<file path="src/rtl/quant_relu_wb_pkg.sv">
// Shared types and defaults for the quantize/ReLU/write-back block.
//   qwb_states_t : write-back FSM states
//   QWB_ACC_W    : default signed accumulator width of incoming AC3 results
//   QWB_ACT_W    : default unsigned activation width written to memory
package quant_relu_wb_pkg;

  typedef enum logic [1:0] {
    COLLECT = 2'd0,
    READY   = 2'd1,
    WRITE   = 2'd2,
    DONE    = 2'd3
  } qwb_states_t;

  localparam int QWB_ACC_W = 24;
  localparam int QWB_ACT_W = 8;

endpackage

</file>
<file path="src/rtl/quant_relu_unit.sv">
// Combinational quantizer: arithmetic right shift with optional rounding,
// ReLU clamp at zero, and saturation to an unsigned ACT_W-bit activation.
// Build option: QUANT_ROUND_EN defined -> round half up, else truncate (floor).
// Ports:
//   x   in  ACC_W  signed accumulator value
//   s   in  SHW    shift amount
//   q   out ACT_W  quantized activation
//   sat out 1      result was clipped at the activation maximum
module quant_relu_unit
  import quant_relu_wb_pkg::*;
#(
  parameter int ACC_W = QWB_ACC_W,
  parameter int ACT_W = QWB_ACT_W,
  parameter int SHW   = 5
) (
  input  logic signed [ACC_W-1:0] x,
  input  logic        [SHW-1:0]   s,
  output logic        [ACT_W-1:0] q,
  output logic                    sat
);

  localparam logic signed [ACC_W:0] Q_MAX = (ACC_W+1)'((1 << ACT_W) - 1);

  // One guard bit so that adding the rounding term to the largest positive
  // accumulator value cannot wrap negative.
  logic signed [ACC_W:0] x_ext;
  logic signed [ACC_W:0] rnd;
  logic signed [ACC_W:0] sum;
  logic signed [ACC_W:0] shifted;

  always_comb begin
    x_ext = {x[ACC_W-1], x};
`ifdef QUANT_ROUND_EN
    rnd = (s != '0) ? ((ACC_W+1)'(1) << (s - 1'b1)) : '0;
`else
    rnd = '0;
`endif
    sum     = x_ext + rnd;
    shifted = sum >>> s;
    sat     = 1'b0;
    if (shifted < 0) begin
      q = '0;
    end else if (shifted > Q_MAX) begin
      q   = Q_MAX[ACT_W-1:0];
      sat = 1'b1;
    end else begin
      q = shifted[ACT_W-1:0];
    end
  end

endmodule

</file>
<file path="src/rtl/quant_relu_wb.sv">
// Quantizes AC3 results into a NUM_FIL-entry buffer, flags the completed set
// with done_quant, then streams the set to activation memory on wb & act_wb and
// pulses relu_done once the last entry is written.
// Build option: QUANT_ROUND_EN (rounding in quant_relu_unit).
// Handshake: an entry is written to memory in every WRITE cycle where wb and
// act_wb are both high (mem_we=1); with either low the stream pauses and
// rd_ptr holds, so no entry is skipped or repeated.
// Ports:
//   clk, rst              clock, async active-high reset
//   cl_en_gen             synchronous clear of pointers, state, flags
//   valid_ac3, ac3_data   incoming AC3 result
//   shift_amt             quantization shift
//   base_addr             write-back base, latched when the set completes
//   wb, act_wb            write-back enable / qualifier
//   done_quant            buffer holds a full quantized set
//   relu_done             one-cycle pulse after the last write
//   mem_we/addr/wdata     activation memory write port (0 when idle)
//   ovf_flag, ovr_err     sticky saturation / dropped-input flags
//   fsm_state             current FSM state (debug)
module quant_relu_wb
  import quant_relu_wb_pkg::*;
#(
  parameter int NUM_FIL = 4,
  parameter int ACC_W   = QWB_ACC_W,
  parameter int ACT_W   = QWB_ACT_W,
  parameter int ADDR_W  = 10,
  parameter int SHW     = 5
) (
  input  logic                    clk,
  input  logic                    rst,
  input  logic                    cl_en_gen,
  input  logic                    valid_ac3,
  input  logic signed [ACC_W-1:0] ac3_data,
  input  logic        [SHW-1:0]   shift_amt,
  input  logic        [ADDR_W-1:0] base_addr,
  input  logic                    wb,
  input  logic                    act_wb,
  output logic                    done_quant,
  output logic                    relu_done,
  output logic                    mem_we,
  output logic        [ADDR_W-1:0] mem_addr,
  output logic        [ACT_W-1:0] mem_wdata,
  output logic                    ovf_flag,
  output logic                    ovr_err,
  output qwb_states_t             fsm_state
);

  localparam int PTR_W = (NUM_FIL > 1) ? $clog2(NUM_FIL) : 1;
  localparam logic [PTR_W-1:0] LAST = PTR_W'(NUM_FIL - 1);

  qwb_states_t       state;
  logic [PTR_W-1:0]  wr_ptr;
  logic [PTR_W-1:0]  rd_ptr;
  logic [ACT_W-1:0]  buf_mem [NUM_FIL];
  logic [ADDR_W-1:0] base_q;
  logic [ACT_W-1:0]  q;
  logic              sat;
  logic              wr_go;

  quant_relu_unit #(
    .ACC_W (ACC_W),
    .ACT_W (ACT_W),
    .SHW   (SHW)
  ) u_quant (
    .x   (ac3_data),
    .s   (shift_amt),
    .q   (q),
    .sat (sat)
  );

  // Write port is purely a function of state/regs so an async reset kills an
  // in-flight write in the same cycle.
  assign wr_go     = (state == WRITE) && wb && act_wb;
  assign mem_we    = wr_go;
  assign mem_addr  = wr_go ? base_q + ADDR_W'(rd_ptr) : '0;
  assign mem_wdata = wr_go ? buf_mem[rd_ptr] : '0;
  assign fsm_state = state;

  always_ff @(posedge clk or posedge rst) begin
    if (rst) begin
      state      <= COLLECT;
      wr_ptr     <= '0;
      rd_ptr     <= '0;
      base_q     <= '0;
      done_quant <= 1'b0;
      relu_done  <= 1'b0;
      ovf_flag   <= 1'b0;
      ovr_err    <= 1'b0;
      for (int i = 0; i < NUM_FIL; i++) buf_mem[i] <= '0;
    end else if (cl_en_gen) begin
      state      <= COLLECT;
      wr_ptr     <= '0;
      rd_ptr     <= '0;
      done_quant <= 1'b0;
      relu_done  <= 1'b0;
      ovf_flag   <= 1'b0;
      ovr_err    <= 1'b0;
    end else begin
      relu_done <= 1'b0;
      // Results arriving while a set is held or draining are dropped.
      if (valid_ac3 && state != COLLECT) ovr_err <= 1'b1;
      case (state)
        COLLECT: begin
          if (valid_ac3) begin
            buf_mem[wr_ptr] <= q;
            if (sat) ovf_flag <= 1'b1;
            if (wr_ptr == LAST) begin
              state      <= READY;
              base_q     <= base_addr;
              done_quant <= 1'b1;
              wr_ptr     <= '0;
            end else begin
              wr_ptr <= wr_ptr + 1'b1;
            end
          end
        end
        READY: begin
          if (wb && act_wb) begin
            state  <= WRITE;
            rd_ptr <= '0;
          end
        end
        WRITE: begin
          if (wr_go) begin
            if (rd_ptr == LAST) begin
              state      <= DONE;
              done_quant <= 1'b0;
              relu_done  <= 1'b1;
              rd_ptr     <= '0;
            end else begin
              rd_ptr <= rd_ptr + 1'b1;
            end
          end
        end
        DONE: begin
          state  <= COLLECT;
          wr_ptr <= '0;
          rd_ptr <= '0;
        end
        default: state <= COLLECT;
      endcase
    end
  end

endmodule
</file>
<file path="config.mk">
export PLATFORM = asap7
export DESIGN_NAME = quant_relu_wb
export DESIGN_NICKNAME = d
export VERILOG_FILES = /design/src/rtl/quant_relu_wb_pkg.sv /design/src/rtl/quant_relu_unit.sv /design/src/rtl/quant_relu_wb.sv
export SDC_FILE = /design/constraint.sdc
export NUM_CORES = 1
export LEC_CHECK = 0
export BUFFER_PORTS_ARGS = -buffer_cell BUFx2_ASAP7_75t_R
export CORE_MARGIN = 1.5
export CORE_UTILIZATION = 51
export CORNER = BC
export CTS_CLUSTER_DIAMETER = 30
export CTS_CLUSTER_SIZE = 24
export DETAILED_ROUTE_END_ITERATION = 12
export GPL_ROUTABILITY_DRIVEN = 0
export PLACE_DENSITY = 0.77
export SYNTH_ARGS = -nofsm -noshare
export SYNTH_HDL_FRONTEND = slang
export SYNTH_SLANG_ARGS = --single-unit
</file>
<file path="constraint.sdc">
# times in ps, capacitances in fF
create_clock -name clk -period 495 [get_ports clk]
set_input_delay 74.25 -clock clk [delete_from_list [all_inputs] [get_ports clk]]
set_output_delay 74.25 -clock clk [all_outputs]
set_load 2 [all_outputs]
</file>
==> metrics.txt, run 1 <==
layout cell share with drive strength beyond 1 41.3%; Detail Route M4 WL 109 um; Finished Cell Area between 70 and 80 um2; crit path time final a little over 400 ps; status finished clean; Pins Over Slew Limit 0; RSZ-0062 raised after global routing false; max_cap viols 0; GRT Util Overall 7.91%; commonest non-fill, non-tap cell in the layout NAND2x1; post-layout power around 0.48 mW; post-route M2 wirelength between 400 and 500 um; grt ovf 0; CTS resizes 0; worst r2r dst buf_mem[5]; Top Metal Used M5; Skew-Pair Late Insertion Delay around 45 ps; R2R setup slack roughly 190 ps; Placed Cells between 600 and 700; DRC 0; final setup TNS 0 ps; Fin. Hold Viols 0; M3 routed WL between 600 and 700 um; Critical Setup Path Class flop to primary output; Vias ~5000; Distinct cells, synth 34; total die area 202 um2; crit end category primary output; worst hold start base_addr[9]; row count 41; worst r2r src fsm_state[0]; most frequent cells in the layout NAND2x1 (82), BUFx2 (69), INVx1 (54), DFFASRHQNx1 (52), TIEHIx1 (52); DP Area approximately 71 um2; die width 14.2 um; Slew Limit Headroom between 40 and 50%; Final #Nets roughly 660; post-synthesis sequential area ratio 30.7%; biggest area consumer among synthesized cells DFFASRHQNx1; Mean Syn Cell Area 0.123 um2; CTS Root Cell BUFx4; Initial Util approximately half; Final HPWL DP 1000 um; Vias/cell 7.16; period utilization between 80% and 90%; Max Clk Rate approximately 2400 MHz; Worst EP required 421 ps; post-route ant nets 0; hold path cells 2; Avg WL per Cell roughly 1.9 um; Yosys top cell area share 30.7%; Fill cells 660; hold crit path type input port to flop; largest net degree at the start of global routing 53; peak supply drop 3.38 mV; Clock Pin Slew Worst Setup and Hold Paths 23 ps; final setup vio count 0; I/O pin cnt 70; P&R area growth vs syn 12.3%; cells on worst reg2reg path 4; final non-filler cell total approximately 700; CTS Buffer Depth 2; worst slew pin tran 167 ps; # diodes 0; top cells by area, synth DFFASRHQNx1 (31%), NAND2x1 (11%), OA21x2 (7.6%), OA211x2 (7.3%), OA22x2 (5.2%); Worst setup SP type flop; Synth warnings 1; power density cells approximately 6600 nW/um2; CTS Buf Count 5; Hold EP base_q[9]; crit path DAT about 340 ps; clock sinks between 50 and 60; Initial DRT Pass Iterations 4; # Post-CTS Setup Buffers 0; vias in the first global route approximately 4600; Clock Skew around 3.4 ps; first-pass GRT wire length around 2100 um; crit path max fanout 16; WL final 1310 um; Post-Syn Area between 60 and 70 um2; cell count after synthesis 520; hold-fix buffers at CTS 0; CTS tree done; Leakage Power approximately 40 nW; Starting DRT DRC Count just over 90; flops & latches, synth 52; die height 14.2 um; H-tree depth 2; PortBufs 69; Core Box Area 124 um2
-- worst max-delay path by stage --
stage,from,end,cells after the start
after global routing,rd_ptr[0],mem_addr[9],11
after floorplan,rd_ptr[0],mem_addr[9],10
final,rd_ptr[0],mem_addr[9],11
after detailed placement,shift_amt[1],buf_mem[30],10
after global placement,shift_amt[1],buf_mem[25],10
after CTS,rd_ptr[0],mem_addr[9],11
-- registers in the layout (all words and copies together) (netlist names) --
name        cells
buf_mem        32
wr_ptr          2
ovf_flag        1
ovr_err         1
base_q         10
rd_ptr          2
relu_done       1
done_quant      1
fsm_state       2
-- where the power goes --
part | internal [mW] | switching, mW | leakage [nW]
clock | 0.0361 | 0.0525 | 0.663
combinational | 0.0967 | 0.0825 | 33.1
sequential | 0.186 | 0.0252 | 6.13
total | 0.319 | 0.160 | 39.9
-- cell type report --
cell class	instances	area (um2)	share of cell area (%)
clock buffer	6	0.685	0.951
clock inverter	2	0.175	0.243
inverter	54	2.36	3.28
multi-input combinational	378	39.1	54.2
sequential	52	19.7	27.4
tap	82	2.39	3.32
tie	52	2.27	3.16
timing repair buffer	73	5.38	7.47
-- routing by layer --
metal  vias to the layer above  global-route usage [%]
M7                           -                       0
M6                           0                       0
M5                           0                    2.03
M4                          39                    1.72
M3                         294                    17.0
M2                        2722                    17.5
M1                        1950                       -
-- metrics by stage --
| stage | setup WS, ps | util [%] | hold slack [ps] |
|---|---|---|---|
| after floorplan | 143 | - | 47.3 |
| after global placement | 83.2 | 57.5 | 48.3 |
| after global routing | 75.9 | 58.2 | 40.0 |
| final | 84.4 | 58.2 | 41.7 |
| after CTS | 87.2 | 58.2 | 40.7 |
| after detailed placement | 77.8 | 57.5 | 48.7 |
-- logic make-up (layout without fill, tap and decap cells) --
kind of cell	count (synthesis)	count (layout)	synth area share (%)
xor gates and xnor gates	3	3	0.750
DFF	52	52	30.7
other	1	52	0.0682
buffers and inverters	89	135	8.27
and+or+nand+nor	187	187	25.8
AOI/OAI and AO/OA	187	187	34.1
adders and majority gates	1	1	0.318
-- Yosys cell counts (all sizes together) --
| cell type | number |
|---|---|
| NAND2 | 82 |
| INV | 54 |
| DFFASRHQN | 52 |
| OA21 | 48 |
| OA211 | 40 |
| BUF | 35 |
| AND2 | 30 |
| AO21 | 29 |
| OR2 | 27 |
| OA22 | 23 |
| OR3 | 20 |
| AOI21 | 14 |
| AND3 | 13 |
| AO22 | 8 |
| AO221 | 7 |
| NOR2 | 6 |
| OAI21 | 6 |
| AOI211 | 5 |
| AND4 | 3 |
| OR4 | 3 |
| AND5 | 2 |
| AO32 | 2 |
| OAI22 | 2 |
| XOR2 | 2 |
| AO31 | 1 |
| AO33 | 1 |
| FA | 1 |
| OA221 | 1 |
| OR5 | 1 |
| TIEHI | 1 |
| XNOR2 | 1 |
-- worst max-delay path: stages, from the launching register on --
cell and delay (ps):
DFFASRHQNx1 42, BUFx3 24, OR2x2 22, FAx1 21
INVx1 14, OR3x1 31, OR2x2 24, OR3x1 29
OR3x1 27, XOR2x2 26, AND2x2 14, BUFx2 15
Power figures use the tool's default switching activity.
==> run 2: changes to the inputs <==
clock period = 420 ps   (was 495 ps; I/O delays follow)
==> run 2 against run 1 <==
  * Via count rose by 0.36%
  * Critical endpoint unchanged
  * Largest cell class unchanged
  * Final cell count rose by 0.57%
  * First-iteration DRC count rose by 1.1%
  * Final area rose by 0.53%
  * Hold slack got worse by 9.9 ps
  * Largest power group unchanged
  * Global-route usage rose by 0.078 points
==> metrics.txt, run 2 (synthesized netlist as in run 1, its figures left out) <==
Critical Setup Path Class flop to primary output; Slew Limit Headroom between 40% and 50%; crit path DAT about 320 ps; crit-path leading delay family simple AND/OR/NAND/NOR gates; power density cells slightly below 8000 nW/um2; crit end category primary output; Skew-Pair Late Insertion Delay between 40 and 50 ps; final setup TNS 0 ps; Fin. Hold Viols 0; total die area around 200 um2; Cell Chain, Critical Path OR2x2 > FAx1 > INVx1 > OR3x1 > OR2x2 > OR3x1 > OR3x1 > XOR2x2 > AND2x2 > BUFx2; hold crit path type input port to flop; CTS Root Cell BUFx4; GRT Util Overall about 8%; largest registers buf_mem (32), base_q (10); Max Clk Rate 2620 MHz; DRC 0; Clock Pin Slew Worst Setup and Hold Paths around 20 ps; P&R area growth vs syn 12.9%; Final HPWL DP about 1000 um; most frequent cells in the layout NAND2x1 (82), BUFx2 (71), INVx1 (54), DFFASRHQNx1 (52), TIEHIx1 (52); crit path capture mem_addr[9]; max_cap viols 0; Initial DRT Pass Iterations 3; Clock Skew around 3.1 ps; WL final approximately 1300 um; Core Box Area between 100 and 150 um2; Crit path depth 10; sw frac between 30% and 40%; worst r2r dst buf_mem[6]; grt ovf 0; Top reg by flops buf_mem; Starting DRT DRC Count 94; CTS tree done; Worst EP required between 300 and 400 ps; largest net degree at the start of global routing 37; PortBufs 69; final setup vio count 0; Seq pwr share approximately 44%; Internal 0.380 mW; worst r2r src fsm_state[0]; status finished clean; P_sw 0.182 mW; Avg WL per Cell roughly 1.9 um; Worst setup SP type flop; Final #Nets ~670; period utilization slightly above 90%; combinational share of power between 30 and 40%; CTS Buf Count 5; Vias/cell just over 7; I/O pin cnt 70; hold-fix buffers at CTS 0; RSZ-0062 raised after global routing false; Critical Path Start base_q[0]; # Post-CTS Setup Buffers 0; clock sinks between 50 and 60; # diodes 0; CTS Buffer Depth 2; most used cell, CP OR3x1; worst slew pin tran around 170 ps; crit path max fanout 4; die height approximately 14 um; CTS resizes 0; final hold slack about 32 ps; Clk pwr share 18.1%; Leakage Power 40.3 nW; peak supply drop around 4.9 mV; row count slightly above 40; die width approximately 14 um; vias in the first global route around 4700; H-tree depth 2; worst stage delay on the critical path slightly above 50 ps; crit path time final about 380 ps; Slowest-stage cell, CP DFFASRHQNx1; max reg flops 32; CP bufs+invs 2; post-route ant nets 0; commonest non-fill, non-tap cell in the layout NAND2x1; Initial Util 51.8%; layout cell share with drive strength beyond 1 41.7%; Vias around 5000; first-pass GRT wire length 2150 um; cells on worst reg2reg path 5; Pins Over Slew Limit 0; R2R setup slack 161 ps
==> run 2: how the worst min path moves through the flow <==
| stage | start | end | slack (ps) | cells past startpoint |
|---|---|---|---|---|
| after floorplan | buf_mem[25] | buf_mem[25] | 47 | 2 |
| final | base_addr[8] | base_q[8] | 32 | 2 |
| after detailed placement | buf_mem[2] | buf_mem[2] | 49 | 2 |
| after CTS | base_addr[3] | base_q[3] | 31 | 2 |
| after global routing | base_addr[2] | base_q[2] | 29 | 2 |
| after global placement | buf_mem[2] | buf_mem[2] | 48 | 2 |
==> run 2: final cells by class <==
type | instances | area, um2
Clock buffer | 8 | 0.831
Multi-Input combinational cell | 378 | 39.1
Sequential cell | 52 | 19.7
Tap cell | 82 | 2.39
Fill cell | 672 | 51.3
Timing Repair Buffer | 77 | 5.79
Tie cell | 52 | 2.27
Inverter | 54 | 2.36
==> run 2: layer usage <==
metal / GRT usage, % / vias to the layer above / routed length, um
M3: 17.3 / 269 / 686
M4: 2.07 / 41 / 115
M7: 0 / - / 0
M2: 17.3 / 2755 / 478
M1: - / 1958 / -
M5: 2.13 / 0 / 42
M6: 0 / 0 / 0
==> run 2: per-stage QoR <==
| step | std cells | util (%) | total power [mW] | instance area, um2 | worst slack (ps) |
|---|---|---|---|---|---|
| after floorplan | 571 | - | 0.438 | 66.4 | 79.7 |
| after global placement | 695 | 57.9 | 0.461 | 71.6 | 40.4 |
| after detailed placement | 695 | 57.9 | 0.464 | 71.6 | 36.0 |
| after CTS | 703 | 58.5 | 0.563 | 72.4 | 39.1 |
| after global routing | 703 | 58.5 | 0.581 | 72.4 | 31.3 |
| final | 703 | 58.5 | 0.562 | 72.4 | 38.9 |
==> run 2: power groups by stage <==
stage | combinational, mW | clock (mW) | sequential (mW)
after floorplan | 0.188 | 0 | 0.250
after global placement | 0.208 | 0 | 0.253
after detailed placement | 0.211 | 0 | 0.254
after CTS | 0.211 | 0.103 | 0.249
after global routing | 0.222 | 0.108 | 0.251
final | 0.212 | 0.102 | 0.249
==> run 2: worst reg2reg max path, stage by stage (launching register included) <==
cell         delay (ps)
DFFASRHQNx1          72
NAND2x1              16
OR5x1                34
BUFx3                26
INVx1                68
OA22x2               30
==> run 3: changes to the inputs <==
CORE_ASPECT_RATIO = 1.2   (was not set)
==> run 3 against run 2 <==
  * Final cell count increased by 1.0%
  * Critical path depth unchanged
  * Final area increased by 0.20%
  * Sequential power about the same
  * Setup slack improved by 0.28 ps
  * First-iteration DRC count increased by 20%
  * Critical path type unchanged
==> metrics.txt, run 3 (synthesized netlist as in run 1, its figures left out) <==
status finished clean; RSZ-0062 raised after global routing false; WL final between 1000 and 1500 um; vias in the first global route about 4700; first-pass GRT wire length 2160 um; Vias/cell just under 7; Cell Chain, Critical Path OR2x2 > FAx1 > INVx1 > OR3x1 > OR2x2 > OR3x1 > OR3x1 > XOR2x2 > AND2x2 > BUFx2; register cell area after layout about 20 um2; worst stage delay on the critical path roughly 50 ps; Core Util, Final 58.5%; CTS Root Cell BUFx4; Seq pwr share 43.7%; Final HPWL DP just over 1000 um; grt ovf 0; I/O pin cnt 70; max_cap viols 0; max reg flops 32; worst slew pin tran around 190 ps; final setup TNS 0 ps; # Post-CTS Setup Buffers 0; crit end category primary output; Crit path depth 10; Critical Setup Path Class flop to primary output; crit path max fanout 4; Worst setup SP type flop; Leakage Power ~40 nW; Critical Path Start base_q[0]; P_sw 0.186 mW; row count 45; post-route M2 wirelength about 460 um; Placed Cells approximately 700; crit path DAT around 320 ps; Skew-Pair Late Insertion Delay 45 ps; CP bufs+invs 2; DP Area roughly 72 um2; Initial DRT Pass Iterations 4; # diodes 0; final non-filler cell total 710; period utilization roughly nine tenths; Clock Pin Slew Worst Setup and Hold Paths 19 ps; final hold slack 31.7 ps; Multi-input gate area roughly 39 um2; Clock Skew between 3 and 4 ps; total die area between 200 and 250 um2; combinational share of power between 30% and 40%; Final #Nets roughly 670; Clk pwr share between 10% and 20%; most frequent cells in the layout NAND2x1 (82), BUFx2 (70), INVx1 (54), DFFASRHQNx1 (52), TIEHIx1 (52); Slew Limit Headroom between 40% and 50%; PortBufs just under 70; Core Box Area 124 um2; final setup vio count 0; layout cell share with drive strength beyond 1 approximately two fifths; P&R area growth vs syn 13.2%; crit-path leading delay family simple AND/OR/NAND/NOR gates; CTS tree done; Internal 0.383 mW; post-layout power ~0.57 mW; Top reg by flops buf_mem; hold crit path type input port to flop; Avg WL per Cell 1.86 um; CTS Buffer Depth 2; DRC 0; CTS Buf Count 5; worst hold start base_addr[6]; die width between 10 and 15 um; largest registers buf_mem (32), base_q (10); CTS resizes 0; largest net degree at the start of global routing 37; peak supply drop ~3.2 mV; Slowest-stage cell, CP DFFASRHQNx1; most used cell, CP OR3x1; commonest non-fill, non-tap cell in the layout NAND2x1; Worst EP required 357 ps; post-route setup slack approximately 39 ps; GRT Util Overall 7.90%; Finished Cell Area between 70 and 80 um2; cells on worst reg2reg path 5; Fin. Hold Viols 0; Fill cells 700; hold path cells 2; crit path time final 381 ps; Starting DRT DRC Count between 100 and 150; M3 routed WL around 710 um; pre-CTS setup slack 43.2 ps; Detail Route M4 WL about 110 um; Vias just under 5000; H-tree depth 2; post-route ant nets 0; die height between 15 and 20 um; hold-fix buffers at CTS 0; Initial Util between 50% and 60%; sw frac about 33%; Pins Over Slew Limit 0; Max Clk Rate roughly 2600 MHz; clock sinks 52; worst r2r src fsm_state[0]; power density cells ~8000 nW/um2
==> run 3: changes by cell type in the layout (fill, tap and decap cells not counted) <==
cell	before	now
INVx3	0	1
BUFx12	0	1
BUFx8	1	0
BUFx6f	1	0
BUFx2	71	70
==> run 3: worst register-to-register path, stage delays in order, from the launching register on <==
cell	delay, ps
DFFASRHQNx1	72
NAND2x1	16
OR5x1	35
BUFx3	30
INVx1	55
OA22x2	32
==> run 3: power groups by stage <==
stage          clock [mW]  sequential [mW]  combinational, mW
6_report            0.109            0.248              0.212
5_1_grt             0.115            0.251              0.221
4_1_cts             0.109            0.248              0.211
3_5_place_dp            0            0.253              0.210
3_3_place_gp            0            0.253              0.207
2_1_floorplan           0            0.250              0.188
==> run 3: metal layers <==
metal  global-route usage (%)  part of all wire [%]
M2                       15.8                    35
M3                       18.0                    54
M4                       2.05                   8.5
M5                       2.06                   2.4
M6                          0                     0
M7                          0                     0
==> run 3: final cells by class <==
class,instances,area share (%)
inverters,54,3.25
clock inverters,1,0.100
repair buffers,76,7.77
well taps,90,3.62
tie cells,52,3.13
clock buffers,7,1.12
flip-flops and latches,52,27.2
multi-input cells,378,53.8
==> run 3: final timing paths <==
kind	to	slack (ps)
min	base_q[6]	32
min reg2reg	buf_mem[12]	49
max reg2reg	buf_mem[5]	168
max in group asynchronous	buf_mem[20]	271
max	mem_addr[9]	39
min in group asynchronous	base_q[9]	62
